$ cat src/rtl/bcd_pkg.sv
// Shared types and constants for the sequential binary-to-BCD converter.
package bcd_pkg;

    typedef enum logic [1:0] {StIdle, StShift, StDone} state_t;

    localparam int unsigned BcdW      = 4;
    localparam logic [3:0]  AddThresh = 4'd5;
    localparam logic [3:0]  SatDigit  = 4'h9;

endpackage

$ cat src/rtl/bcd_digit_adj.sv
// Double-dabble digit correction: add 3 to a BCD digit of 5 or more before it is doubled.
module bcd_digit_adj
    import bcd_pkg::*;
(
    input  logic [BcdW-1:0] digit,
    output logic [BcdW-1:0] adjusted
);

    assign adjusted = (digit >= AddThresh) ? digit + 4'd3 : digit;

endmodule

$ cat src/rtl/bin2bcd_seq.sv
// Sequential double-dabble binary-to-BCD converter with valid/ready handshakes.
// Define BCD_SIGNED_EN to treat in_bin as two's complement and add the out_neg port.
module bin2bcd_seq
    import bcd_pkg::*;
#(
    parameter int unsigned IN_W   = 17,
    parameter int unsigned DIGITS = 6
) (
    input  logic                   clk,
    input  logic                   clr_n,
    input  logic                   in_valid,
    output logic                   in_ready,
    input  logic [IN_W-1:0]        in_bin,
    output logic                   out_valid,
    input  logic                   out_ready,
    output logic [BcdW*DIGITS-1:0] out_bcd,
    output logic [DIGITS-1:0]      out_blank,
    output logic                   out_ovf
`ifdef BCD_SIGNED_EN
    ,
    output logic                   out_neg
`endif
);

    localparam int unsigned DW   = BcdW * DIGITS;
    localparam int unsigned CntW = $clog2(IN_W + 1);

    state_t          state;
    logic [IN_W-1:0] opnd_q;
    logic [DW-1:0]   digits_q;
    logic [DW-1:0]   adj;
    logic [CntW-1:0] cnt_q;
    logic            sticky_q;
    logic [IN_W-1:0] mag;
    logic [DIGITS-1:0] blank_c;

    assign in_ready  = (state == StIdle);
    assign out_valid = (state == StDone);

`ifdef BCD_SIGNED_EN
    logic neg_q;
    // Negating the most negative value wraps to itself, which is its correct unsigned magnitude.
    assign mag = in_bin[IN_W-1] ? -in_bin : in_bin;
`else
    assign mag = in_bin;
`endif

    for (genvar g = 0; g < DIGITS; g++) begin : g_adj
        bcd_digit_adj u_adj (
            .digit    (digits_q[BcdW*g +: BcdW]),
            .adjusted (adj[BcdW*g +: BcdW])
        );
    end

    // Digit i is blank when it and every higher digit are zero; the units digit never blanks.
    always_comb begin
        logic nz;
        nz      = 1'b0;
        blank_c = '0;
        for (int i = DIGITS - 1; i >= 1; i--) begin
            nz         = nz | (digits_q[BcdW*i +: BcdW] != '0);
            blank_c[i] = ~nz;
        end
    end

    always_ff @(posedge clk or negedge clr_n) begin
        if (!clr_n) begin
            state     <= StIdle;
            opnd_q    <= '0;
            digits_q  <= '0;
            cnt_q     <= '0;
            sticky_q  <= 1'b0;
            out_bcd   <= '0;
            out_blank <= '0;
            out_ovf   <= 1'b0;
`ifdef BCD_SIGNED_EN
            neg_q     <= 1'b0;
            out_neg   <= 1'b0;
`endif
        end else begin
            unique case (state)
                StIdle: begin
                    if (in_valid) begin
                        opnd_q   <= mag;
                        digits_q <= '0;
                        sticky_q <= 1'b0;
                        cnt_q    <= CntW'(IN_W);
                        state    <= StShift;
`ifdef BCD_SIGNED_EN
                        neg_q    <= in_bin[IN_W-1];
`endif
                    end
                end
                StShift: begin
                    if (cnt_q != '0) begin
                        digits_q <= {adj[DW-2:0], opnd_q[IN_W-1]};
                        opnd_q   <= opnd_q << 1;
                        sticky_q <= sticky_q | adj[DW-1];
                        cnt_q    <= cnt_q - CntW'(1);
                    end else begin
                        state     <= StDone;
                        out_ovf   <= sticky_q;
                        out_bcd   <= sticky_q ? {DIGITS{SatDigit}} : digits_q;
                        out_blank <= sticky_q ? '0 : blank_c;
`ifdef BCD_SIGNED_EN
                        out_neg   <= neg_q;
`endif
                    end
                end
                StDone: begin
                    if (out_ready) begin
                        state <= StIdle;
                    end
                end
                default: state <= StIdle;
            endcase
        end
    end

endmodule

$ cat config.mk
export PLATFORM = ihp-sg13g2
export DESIGN_NAME = bin2bcd_seq
export DESIGN_NICKNAME = d
export VERILOG_FILES = /design/src/rtl/bcd_pkg.sv /design/src/rtl/bcd_digit_adj.sv /design/src/rtl/bin2bcd_seq.sv
export SDC_FILE = /design/constraint.sdc
export NUM_CORES = 1
export LEC_CHECK = 0
export BUFFER_PORTS_ARGS = -buffer_cell sg13g2_buf_2
export CORE_MARGIN = 25
export CORE_UTILIZATION = 53
export CTS_BUF_LIST = sg13g2_buf_4 sg13g2_buf_8
export DETAILED_ROUTE_END_ITERATION = 12
export GPL_ROUTABILITY_DRIVEN = 0
export PLACE_DENSITY_LB_ADDON = 0.05
export SYNTH_ARGS = -nofsm -noshare
export SYNTH_HDL_FRONTEND = slang
export SYNTH_SLANG_ARGS = --single-unit
$ cat constraint.sdc
create_clock -name clk -period 1.07 [get_ports clk]
set_clock_uncertainty 0.05 [all_clocks]
set_input_delay 0.214 -clock clk [delete_from_list [all_inputs] [get_ports clk]]
set_output_delay 0.214 -clock clk [all_outputs]
set_load 0.05 [all_outputs]
==> flow_metrics.env, run 1 <==
export IMPL_regToRegSetupSlack_ns=-0.05
export IMPL_fmax_mhz=895.0
export IMPL_pwr_share_clk_pct=14.3
export IMPL_hp_class="in -> async"
export IMPL_die_w_um=165.1
export IMPL_first_pass_iters=4
export IMPL_grt_max_degree=17
export IMPL_yosys_warnings=1
export IMPL_crit_fanout=8
export IMPL_dp_slack_ns=-0.1620
export IMPL_crit_reg2reg_launch="cnt_q[3]$_DFFE_PN0P_"
export IMPL_finalCritPeriodShare_pct=104.4
export IMPL_reg2reg_depth=6
export IMPL_dp_cells=516
export IMPL_maxSlewViolCount=0
export IMPL_seq_power_share_pct=45.2
export IMPL_grt_pass1_vias=3385
export IMPL_cp_start_kind="flop"
export IMPL_clock_latency_ns=0.34
export IMPL_drt_metal2_wl_um=7556
export IMPL_p_per_area_nw_per_um2=1508
export IMPL_synth_top_cells_by_area="dfrbpq_1, mux2_1, o21ai_1"
export IMPL_clock_sinks=79
export IMPL_syn_num_nets=418
export IMPL_synthDistinctLibCells=27
export IMPL_pwr_share_comb_pct=40.5
export IMPL_wirelength_um=13740
export IMPL_cts_tree="built"
export IMPL_cts_max_level=4
export IMPL_cts_made_buffers=17
export IMPL_remaining_drc_errors=0
export IMPL_routedWlPerCell_um=24.49
export IMPL_synth_avg_cell_area_um2=17.70
export IMPL_clk_pin_slew_ns=0.04
export IMPL_core_area_um2=12950
export IMPL_arrival_ns=1.29
export IMPL_mostFrequentLayoutCell="dfrbpq_1"
export IMPL_taps=0
export IMPL_violations="max-fanout violations, negative setup slack"
export IMPL_finalSetupTns_ns=-0.7527
export IMPL_max_cap_violations=0
export IMPL_n_antenna_cell=0
export IMPL_initial_utilization_pct=54.23
export IMPL_ant_nets=0
export IMPL_avgViaCountPerCell=5.875
export IMPL_wl_metal3_um=5702
export IMPL_ys_seq_area_share_pct=55.09
export IMPL_drive_gt1_share_pct=26.38
export IMPL_rr_endpoint="opnd_q[5]$_DFFE_PN0P_"
export IMPL_p_int_mw=9.521
export IMPL_critPathKind="reg -> reg"
export IMPL_port_buffers=52
export IMPL_die_h_um=165.1
export IMPL_synth_top_cell_area_share_pct=55.09
export IMPL_synthesis_area_um2=7025
export IMPL_finalHoldViolations=0
export IMPL_gr_usage_all_layers_pct=7.121
export IMPL_p_switching_mw=4.192
export IMPL_p_sw_share_pct=30.57
export IMPL_vias=3296
export IMPL_post_dp_hpwl_um=10480
export IMPL_max_slew_margin_rel_pct=89.02
export IMPL_yosysTopAreaCell="dfrbpq_1"
export IMPL_final_cell_count_no_fill=561
export IMPL_cp_data_required_time_ns=1.24
export IMPL_fin_nets=569
export IMPL_syn_inst=397
export IMPL_leakagePower_nw=305.5
export IMPL_final_cell_mix="dfrbpq_1, buf_2, o21ai_1"
export IMPL_wl_metal4_um=476
export IMPL_fillCellCount=624
export IMPL_rsz0062_at_grt="true"
export IMPL_ios=54
export IMPL_final_setup_worst_slack_ns=-0.04737
export IMPL_fin_crit_ns=1.117
export IMPL_timing_hold_ws_ns=0.08246
export IMPL_status="finished with violations"
export IMPL_root_buffer="buf_4"
export IMPL_area_growth_syn_to_layout_pct=29.42
export IMPL_worst_pin_slew_ns=0.2754
export IMPL_drt_iter0_drc=242
export IMPL_cp_end_kind="flop"
export IMPL_rows=30
export IMPL_finalSetupViolCount=26
export IMPL_grt_pass1_wl_um=21650
export IMPL_ir_drop_v=0.02052
export IMPL_cts_buffer_depth=2
export IMPL_gr_total_overflow=0
export IMPL_die_area_um2=27270
export IMPL_antenna_found_initial=0
export IMPL_synth_seq_cells=79
export IMPL_drv_fanout=1
[Yosys cell counts, drive strengths merged]
library cell and number:
nand3 16, mux2 34, o21ai 57, nor3 27, tielo 1, or3 1, nand2b 19, nor2 15
nor4 5, a22oi 3, a21o 10, or2 8, inv 31, nand2 30, buf 22, dfrbpq 79
nand4 9, and2 1, a21oi 20, a221oi 1, nor2b 2, xnor2 6
[cell families after synthesis]
kind of cell	count (synthesis)	share of synthesized area (%)
compound gates	91	12.50
xor+xnor	6	1.240
buf+inv	53	5.759
flops	79	55.09
mux	34	8.781
other cells	1	0.1033
simple gates	133	16.53
[worst max-delay path, cell delays in order, from the launching register on]
cell and delay (ns):
dfrbpq_2 0.20, or3_1 0.17, nor3_2 0.14, or2_2 0.18, inv_8 0.06, buf_16 0.08
mux2_1 0.13
[state kept, by name, indices dropped and copies added (netlist names)]
signal,count
cnt_q,5
digits_q,24
opnd_q,17
out_bcd,24
out_blank,5
out_ovf,1
state,2
sticky_q,1
[power groups by stage]
stage | sequential [mW] | clock, mW | combinational, mW
5_1_grt | 6.33 | 2.13 | 6.04
4_1_cts | 6.20 | 2.01 | 5.12
2_1_floorplan | 6.82 | 0 | 2.79
3_5_place_dp | 6.22 | 0 | 4.98
6_report | 6.20 | 1.96 | 5.55
3_3_place_gp | 6.19 | 0 | 4.90
[area by class of cell]
| cell class | instances | area, um^2 | area share, % |
|---|---|---|---|
| flip-flops and latches | 79 | 3879 | 42.67 |
| clock buffers | 17 | 391.9 | 4.311 |
| repair buffers | 154 | 1700 | 18.70 |
| inverters | 31 | 188.7 | 2.075 |
| multi-input cells | 264 | 2843 | 31.27 |
| tie cells | 1 | 7.258 | 0.07982 |
| clock inverters | 15 | 81.65 | 0.8980 |
[how the worst max path moves through the flow]
stage                               from                 endpoint  slack [ns]  cells after the start
finish              cnt_q[3]$_DFFE_PN0P_    opnd_q[5]$_DFFE_PN0P_       -0.05                      6
global route        state[0]$_DFFE_PN0P_                 in_ready       -0.09                      3
CTS                 state[0]$_DFFE_PN0P_                 in_ready       -0.03                      3
detailed placement  cnt_q[0]$_DFFE_PN0P_  out_bcd[19]$_DFFE_PN0P_       -0.16                      6
global placement    state[1]$_DFFE_PN0P_   out_bcd[6]$_DFFE_PN0P_       -0.14                      5
floorplan           cnt_q[2]$_DFFE_PN0P_   opnd_q[10]$_DFFE_PN0P_       -0.02                      7
[layer usage]
metal,track usage [%],vias up,share of wire (%)
Metal1,-,1755,-
Metal2,19.08,1464,55
Metal5,0,-,0.036
Metal3,10.41,75,41
Metal4,0,2,3.5
[what timing repair did]
action	in CTS	in global routing
endpoints found under the setup margin	65	74
pin swaps	2	8
endpoints found under the hold margin	2	0
setup buffers	7	7
gates resized for setup	24	35
cloned	0	0
hold buffers	2	0
[per-stage QoR]
| stage | utilization (%) | instance area (um^2) | power (mW) |
|---|---|---|---|
| floorplan | - | 7089 | 9.611 |
| global placement | 62.96 | 8156 | 11.09 |
| detailed placement | 62.96 | 8156 | 11.20 |
| CTS | 68.11 | 8823 | 13.33 |
| global route | 70.18 | 9092 | 14.49 |
| finish | 70.18 | 9092 | 13.71 |
Note: power is estimated with default switching activity, not from simulation.
==> run 2: changes to the inputs <==
Settings changed: CORE_UTILIZATION 53 to 45.
==> flow_metrics.env, run 2 (same netlist as run 1, synthesis figures left out) <==
export IMPL_p_switching_mw=4.303
export IMPL_rr_endpoint="opnd_q[8]$_DFFE_PN0P_"
export IMPL_regToRegSetupSlack_ns=-0.02
export IMPL_clock_latency_ns=0.34
export IMPL_rsz0062_at_grt="true"
export IMPL_cp_end_kind="output port"
export IMPL_die_h_um=174.9
export IMPL_max_cap_violations=0
export IMPL_die_area_um2=30610
export IMPL_n_antenna_cell=0
export IMPL_worst_pin_slew_ns=0.2442
export IMPL_reg2reg_depth=6
export IMPL_arrival_ns=0.88
export IMPL_crit_fanout=4
export IMPL_remaining_drc_errors=0
export IMPL_cts_tree="built"
export IMPL_ant_nets=0
export IMPL_initial_utilization_pct=46.72
export IMPL_ios=54
export IMPL_drt_iter0_drc=139
export IMPL_grt_max_degree=17
export IMPL_leakagePower_nw=420.1
export IMPL_cts_max_level=4
export IMPL_vias=3397
export IMPL_cts_buffer_depth=2
export IMPL_core_area_um2=15040
export IMPL_pwr_share_clk_pct=14.4
export IMPL_drive_gt1_share_pct=26.47
export IMPL_maxSlewViolCount=0
export IMPL_endpoint="in_ready"
export IMPL_taps=0
export IMPL_final_setup_worst_slack_ns=-0.07103
export IMPL_port_buffers=52
export IMPL_wl_metal3_um=6115
export IMPL_finalSetupViolCount=16
export IMPL_die_w_um=174.9
export IMPL_pwr_share_comb_pct=41.3
export IMPL_clock_sinks=79
export IMPL_cp_start_kind="flop"
export IMPL_status="finished with violations"
export IMPL_fmax_mhz=876.4
export IMPL_grt_pass1_vias=3508
export IMPL_p_sw_share_pct=30.76
export IMPL_cp_startpoint="state[0]$_DFFE_PN0P_"
export IMPL_crit_reg2reg_launch="cnt_q[2]$_DFFE_PN0P_"
export IMPL_gr_usage_all_layers_pct=6.457
export IMPL_area_growth_syn_to_layout_pct=33.01
export IMPL_p_int_mw=9.685
export IMPL_wl_metal4_um=373
export IMPL_antenna_found_initial=0
export IMPL_cts_made_buffers=17
export IMPL_avgViaCountPerCell=5.877
export IMPL_drt_metal2_wl_um=8086
export IMPL_fillCellCount=789
export IMPL_cp_data_required_time_ns=0.81
export IMPL_post_dp_hpwl_um=10980
export IMPL_finalHoldViolations=0
export IMPL_dp_cells=521
export IMPL_cp_slowest_stage_delay_ns=0.20
export IMPL_dp_slack_ns=-0.06261
export IMPL_first_pass_iters=4
export IMPL_final_cell_count_no_fill=578
export IMPL_critPathKind="reg -> out"
export IMPL_ir_drop_v=0.01655
export IMPL_violations="max-fanout violations, negative setup slack"
export IMPL_seq_power_share_pct=44.3
export IMPL_rows=32
export IMPL_clk_pin_slew_ns=0.04
export IMPL_finalCritPeriodShare_pct=106.6
export IMPL_crit_slowest_cell="dfrbpq_2"
export IMPL_root_buffer="buf_4"
export IMPL_mostFrequentLayoutCell="dfrbpq_1"
export IMPL_drv_fanout=1
export IMPL_wirelength_um=14570
export IMPL_max_slew_margin_rel_pct=90.26
export IMPL_total_power_mw=13.99
export IMPL_p_per_area_nw_per_um2=1497
export IMPL_final_cell_mix="dfrbpq_1, buf_2, buf_1"
export IMPL_crit_chain="buf_1 -> buf_2 -> nor2_2 -> buf_8"
export IMPL_fin_crit_ns=1.141
export IMPL_grt_pass1_wl_um=22800
export IMPL_hp_class="in -> async"
export IMPL_routedWlPerCell_um=25.21
export IMPL_fin_nets=586
export IMPL_top_regs="digits_q x24, out_bcd x24, opnd_q x17"
export IMPL_gr_total_overflow=0
[run 2: critical path: cells and delay by family (launching register included)]
family	cells	cell delay (ns)
and+or+nand+nor	1	0.08
buffers and inverters	3	0.26
DFF	1	0.20
[run 2: per-stage QoR]
step | utilization [%] | instance area (um^2) | hold WS [ns] | TNS, ns
floorplan | - | 7089 | 0.2181 | -0.2686
detailed placement | 54.69 | 8225 | 0.2267 | -1.623
finish | 62.14 | 9344 | 0.07550 | -0.2403
global route | 62.14 | 9344 | 0.05330 | -2.345
CTS | 59.16 | 8896 | 0.07610 | -0.7995
global placement | 54.69 | 8225 | 0.2205 | -0.5546
[run 2: final cells by class]
cell class	count	area, um^2	area share, %
multi-input cells	264	2876	30.78
flip-flops and latches	79	3883	41.55
clock inverters	15	81.65	0.8738
tie cells	1	7.258	0.07767
clock buffers	17	391.9	4.194
repair buffers	171	1920	20.54
inverters	31	185.1	1.981
[run 2: power by group through the flow]
stage	Clock [mW]	Combinational (mW)	Sequential [mW]
global route	2.18	6.28	6.31
global placement	0	5.01	6.18
detailed placement	0	5.08	6.21
finish	2.01	5.78	6.20
CTS	2.05	5.24	6.20
floorplan	0	2.79	6.82
[run 2: worst min-delay path by stage]
stage                                   startpoint                  endpoint  slack, ns  depth (start not counted)
after floorplan             opnd_q[16]$_DFFE_PN0P_   digits_q[0]$_DFFE_PN0P_       0.22                          2
after global placement    out_blank[1]$_DFFE_PN0P_  out_blank[1]$_DFFE_PN0P_       0.22                          2
after detailed placement   out_bcd[17]$_DFFE_PN0P_   out_bcd[17]$_DFFE_PN0P_       0.23                          2
after CTS                                    clr_n    out_bcd[3]$_DFFE_PN0P_       0.08                          1
after global routing                         clr_n    out_bcd[6]$_DFFE_PN0P_       0.05                          1
final                                        clr_n    out_bcd[6]$_DFFE_PN0P_       0.08                          1
[run 2: routing by layer]
| layer | up-vias | part of all wire (%) | GRT usage [%] |
|---|---|---|---|
| Metal4 | 0 | 2.6 | 0.1592 |
| Metal3 | 66 | 42 | 9.801 |
| Metal1 | 1794 | - | - |
| Metal5 | - | 0 | 0 |
| Metal2 | 1537 | 55 | 16.64 |
[run 2: repair_timing]
action | CTS | global route
pin swaps | 4 | 10
endpoints found under the hold margin | 2 | 0
setup buffers | 7 | 17
setup endpoints to repair | 66 | 73
hold buffers | 2 | 0
resized for setup | 22 | 48
==> run 3: changes to the inputs <==
Settings changed: BUFFER_PORTS_ARGS -buffer_cell sg13g2_buf_2 to default, CORE_UTILIZATION 45 to 57, DONT_BUFFER_PORTS from default to 1.
==> flow_metrics.env, run 3 (same netlist as run 1, synthesis figures left out) <==
export IMPL_status="finished with violations"
export IMPL_violations="negative hold slack, max-fanout violations, negative setup slack"
export IMPL_ios=54
export IMPL_fillCellCount=456
export IMPL_root_buffer="buf_4"
export IMPL_wl_metal3_um=6100
export IMPL_area_growth_syn_to_layout_pct=26.86
export IMPL_finalSetupViolCount=52
export IMPL_crit_chain="buf_1 -> nor3_2 -> nand4_1 -> buf_4 -> buf_8 -> buf_1 -> mux2_1"
export IMPL_fin_crit_ns=1.158
export IMPL_arrival_ns=1.33
export IMPL_fin_util_pct=76.27
export IMPL_critPathKind="reg -> reg"
export IMPL_wl_metal4_um=511
export IMPL_crit_fanout=7
export IMPL_n_antenna_cell=0
export IMPL_grt_pass1_wl_um=21120
export IMPL_pwr_share_clk_pct=14.2
export IMPL_antenna_found_initial=0
export IMPL_stdcell_area_um2=8912
export IMPL_die_w_um=161.0
export IMPL_remaining_drc_errors=0
export IMPL_crit_slowest_cell="dfrbpq_2"
export IMPL_rsz0062_at_grt="true"
export IMPL_pwr_share_comb_pct=36.4
export IMPL_finalSetupTns_ns=-2.031
export IMPL_total_power_mw=14.02
export IMPL_seq_power_share_pct=49.3
export IMPL_dp_cells=451
export IMPL_p_sw_share_pct=30.80
export IMPL_clock_latency_ns=0.34
export IMPL_drt_iter0_drc=222
export IMPL_top_regs="digits_q x24, out_bcd x24, opnd_q x17"
export IMPL_rows=28
export IMPL_max_slew_margin_rel_pct=89.64
export IMPL_clk_pin_slew_ns=0.04
export IMPL_cp_startpoint="state[1]$_DFFE_PN0P_"
export IMPL_core_area_um2=11680
export IMPL_clock_sinks=79
export IMPL_cp_data_required_time_ns=1.24
export IMPL_final_cell_count_no_fill=515
export IMPL_cts_max_level=4
export IMPL_routedWlPerCell_um=27.59
export IMPL_port_buffers=0
export IMPL_p_per_area_nw_per_um2=1573
export IMPL_first_pass_iters=4
export IMPL_gr_total_overflow=0
export IMPL_drt_metal2_wl_um=7594
export IMPL_vias=3291
export IMPL_wirelength_um=14210
export IMPL_mostFrequentLayoutCell="dfrbpq_1"
export IMPL_dp_slack_ns=-0.05328
export IMPL_die_h_um=161.0
export IMPL_maxSlewViolCount=0
export IMPL_cts_tree="built"
export IMPL_drv_fanout=1
export IMPL_cp_end_kind="flop"
export IMPL_cp_slowest_stage_delay_ns=0.21
export IMPL_ant_nets=0
export IMPL_avgViaCountPerCell=6.390
export IMPL_path_delay_family="buffers and inverters"
export IMPL_crit_reg2reg_launch="state[1]$_DFFE_PN0P_"
export IMPL_drive_gt1_share_pct=19.42
export IMPL_cts_buffer_depth=2
export IMPL_grt_max_degree=80
export IMPL_final_setup_worst_slack_ns=-0.08844
export IMPL_finalCritPeriodShare_pct=108.3
export IMPL_place_area_um2=7557
export IMPL_cts_made_buffers=17
export IMPL_fmax_mhz=863.2
export IMPL_die_area_um2=25930
export IMPL_cp_start_kind="flop"
export IMPL_timing_hold_ws_ns=-0.07049
export IMPL_critical_path_buf_inv_count=4
export IMPL_taps=0
export IMPL_max_cap_violations=0
export IMPL_leakagePower_nw=252.6
export IMPL_fin_nets=523
export IMPL_p_int_mw=9.701
export IMPL_initial_utilization_pct=60.12
export IMPL_cpMostUsedCell="buf_1"
export IMPL_hp_class="in -> async"
export IMPL_final_cell_mix="dfrbpq_1, buf_1, o21ai_1"
export IMPL_worst_pin_slew_ns=0.2597
export IMPL_grt_pass1_vias=3194
export IMPL_ir_drop_v=0.01657
export IMPL_p_switching_mw=4.317
export IMPL_post_dp_hpwl_um=9653
export IMPL_gr_usage_all_layers_pct=7.186
export IMPL_finalHoldViolations=79
run 3: changes by cell type in the layout (fill, tap and decap cells not counted), moves of 2 or more:
cell / previous run / this run
nor3_2: 11 / 6
a21oi_1: 16 / 13
buf_2: 70 / 15
dlygate4sd3_1: 2 / 4
buf_16: 1 / 8
nand2_2: 1 / 6
nand2_1: 29 / 24
buf_8: 45 / 34
a21oi_2: 4 / 7
buf_1: 66 / 58
buf_4: 4 / 6
nor3_1: 16 / 21
run 3: layout make-up:
cell class	count	area, um^2	share of cell area, %
Clock buffer	17	391.9	4.397
Clock inverter	15	81.65	0.9161
Inverter	31	186.9	2.097
Multi-Input combinational cell	264	2879	32.31
Sequential cell	79	3883	43.57
Tie cell	1	7.258	0.08143
Timing Repair Buffer	108	1482	16.63
run 3: worst paths after layout:
check | slack, ns | cells after the start | endpoint
setup / recovery | -0.09 | 7 | out_ovf$_DFFE_PN0P_
hold / removal | -0.07 | 0 | opnd_q[10]$_DFFE_PN0P_
setup reg to reg | -0.09 | 7 | out_ovf$_DFFE_PN0P_
hold reg to reg | 0.23 | 2 | out_bcd[14]$_DFFE_PN0P_
max in group asynchronous | 0.99 | 0 | out_bcd[20]$_DFFE_PN0P_
min in group clk | 0.04 | 3 | opnd_q[1]$_DFFE_PN0P_
run 3: routing by layer:
layer,vias up,share of wire [%],track usage [%]
Metal1,1666,-,-
Metal2,1525,53,18.04
Metal3,100,43,11.28
Metal4,0,3.6,0.2081
Metal5,-,0,0
run 3: power by group through the flow:
stage          registers (mW)  logic [mW]  clock network, mW
2_1_floorplan            6.82        2.79                  0
3_3_place_gp             6.91        3.84                  0
3_5_place_dp             6.92        3.94                  0
4_1_cts                  6.91        4.22               2.03
5_1_grt                  7.03        5.53               2.17
6_report                 6.91        5.11               2.00
run 3: repair_timing:
| item | in CTS | in global routing |
|---|---|---|
| setup endpoints to repair | 59 | 77 |
| gates resized for setup | 25 | 59 |
| setup buffers | 14 | 19 |
| pin swaps | 8 | 27 |
| hold buffers | 3 | 1 |
| endpoints found under the hold margin | 65 | 54 |
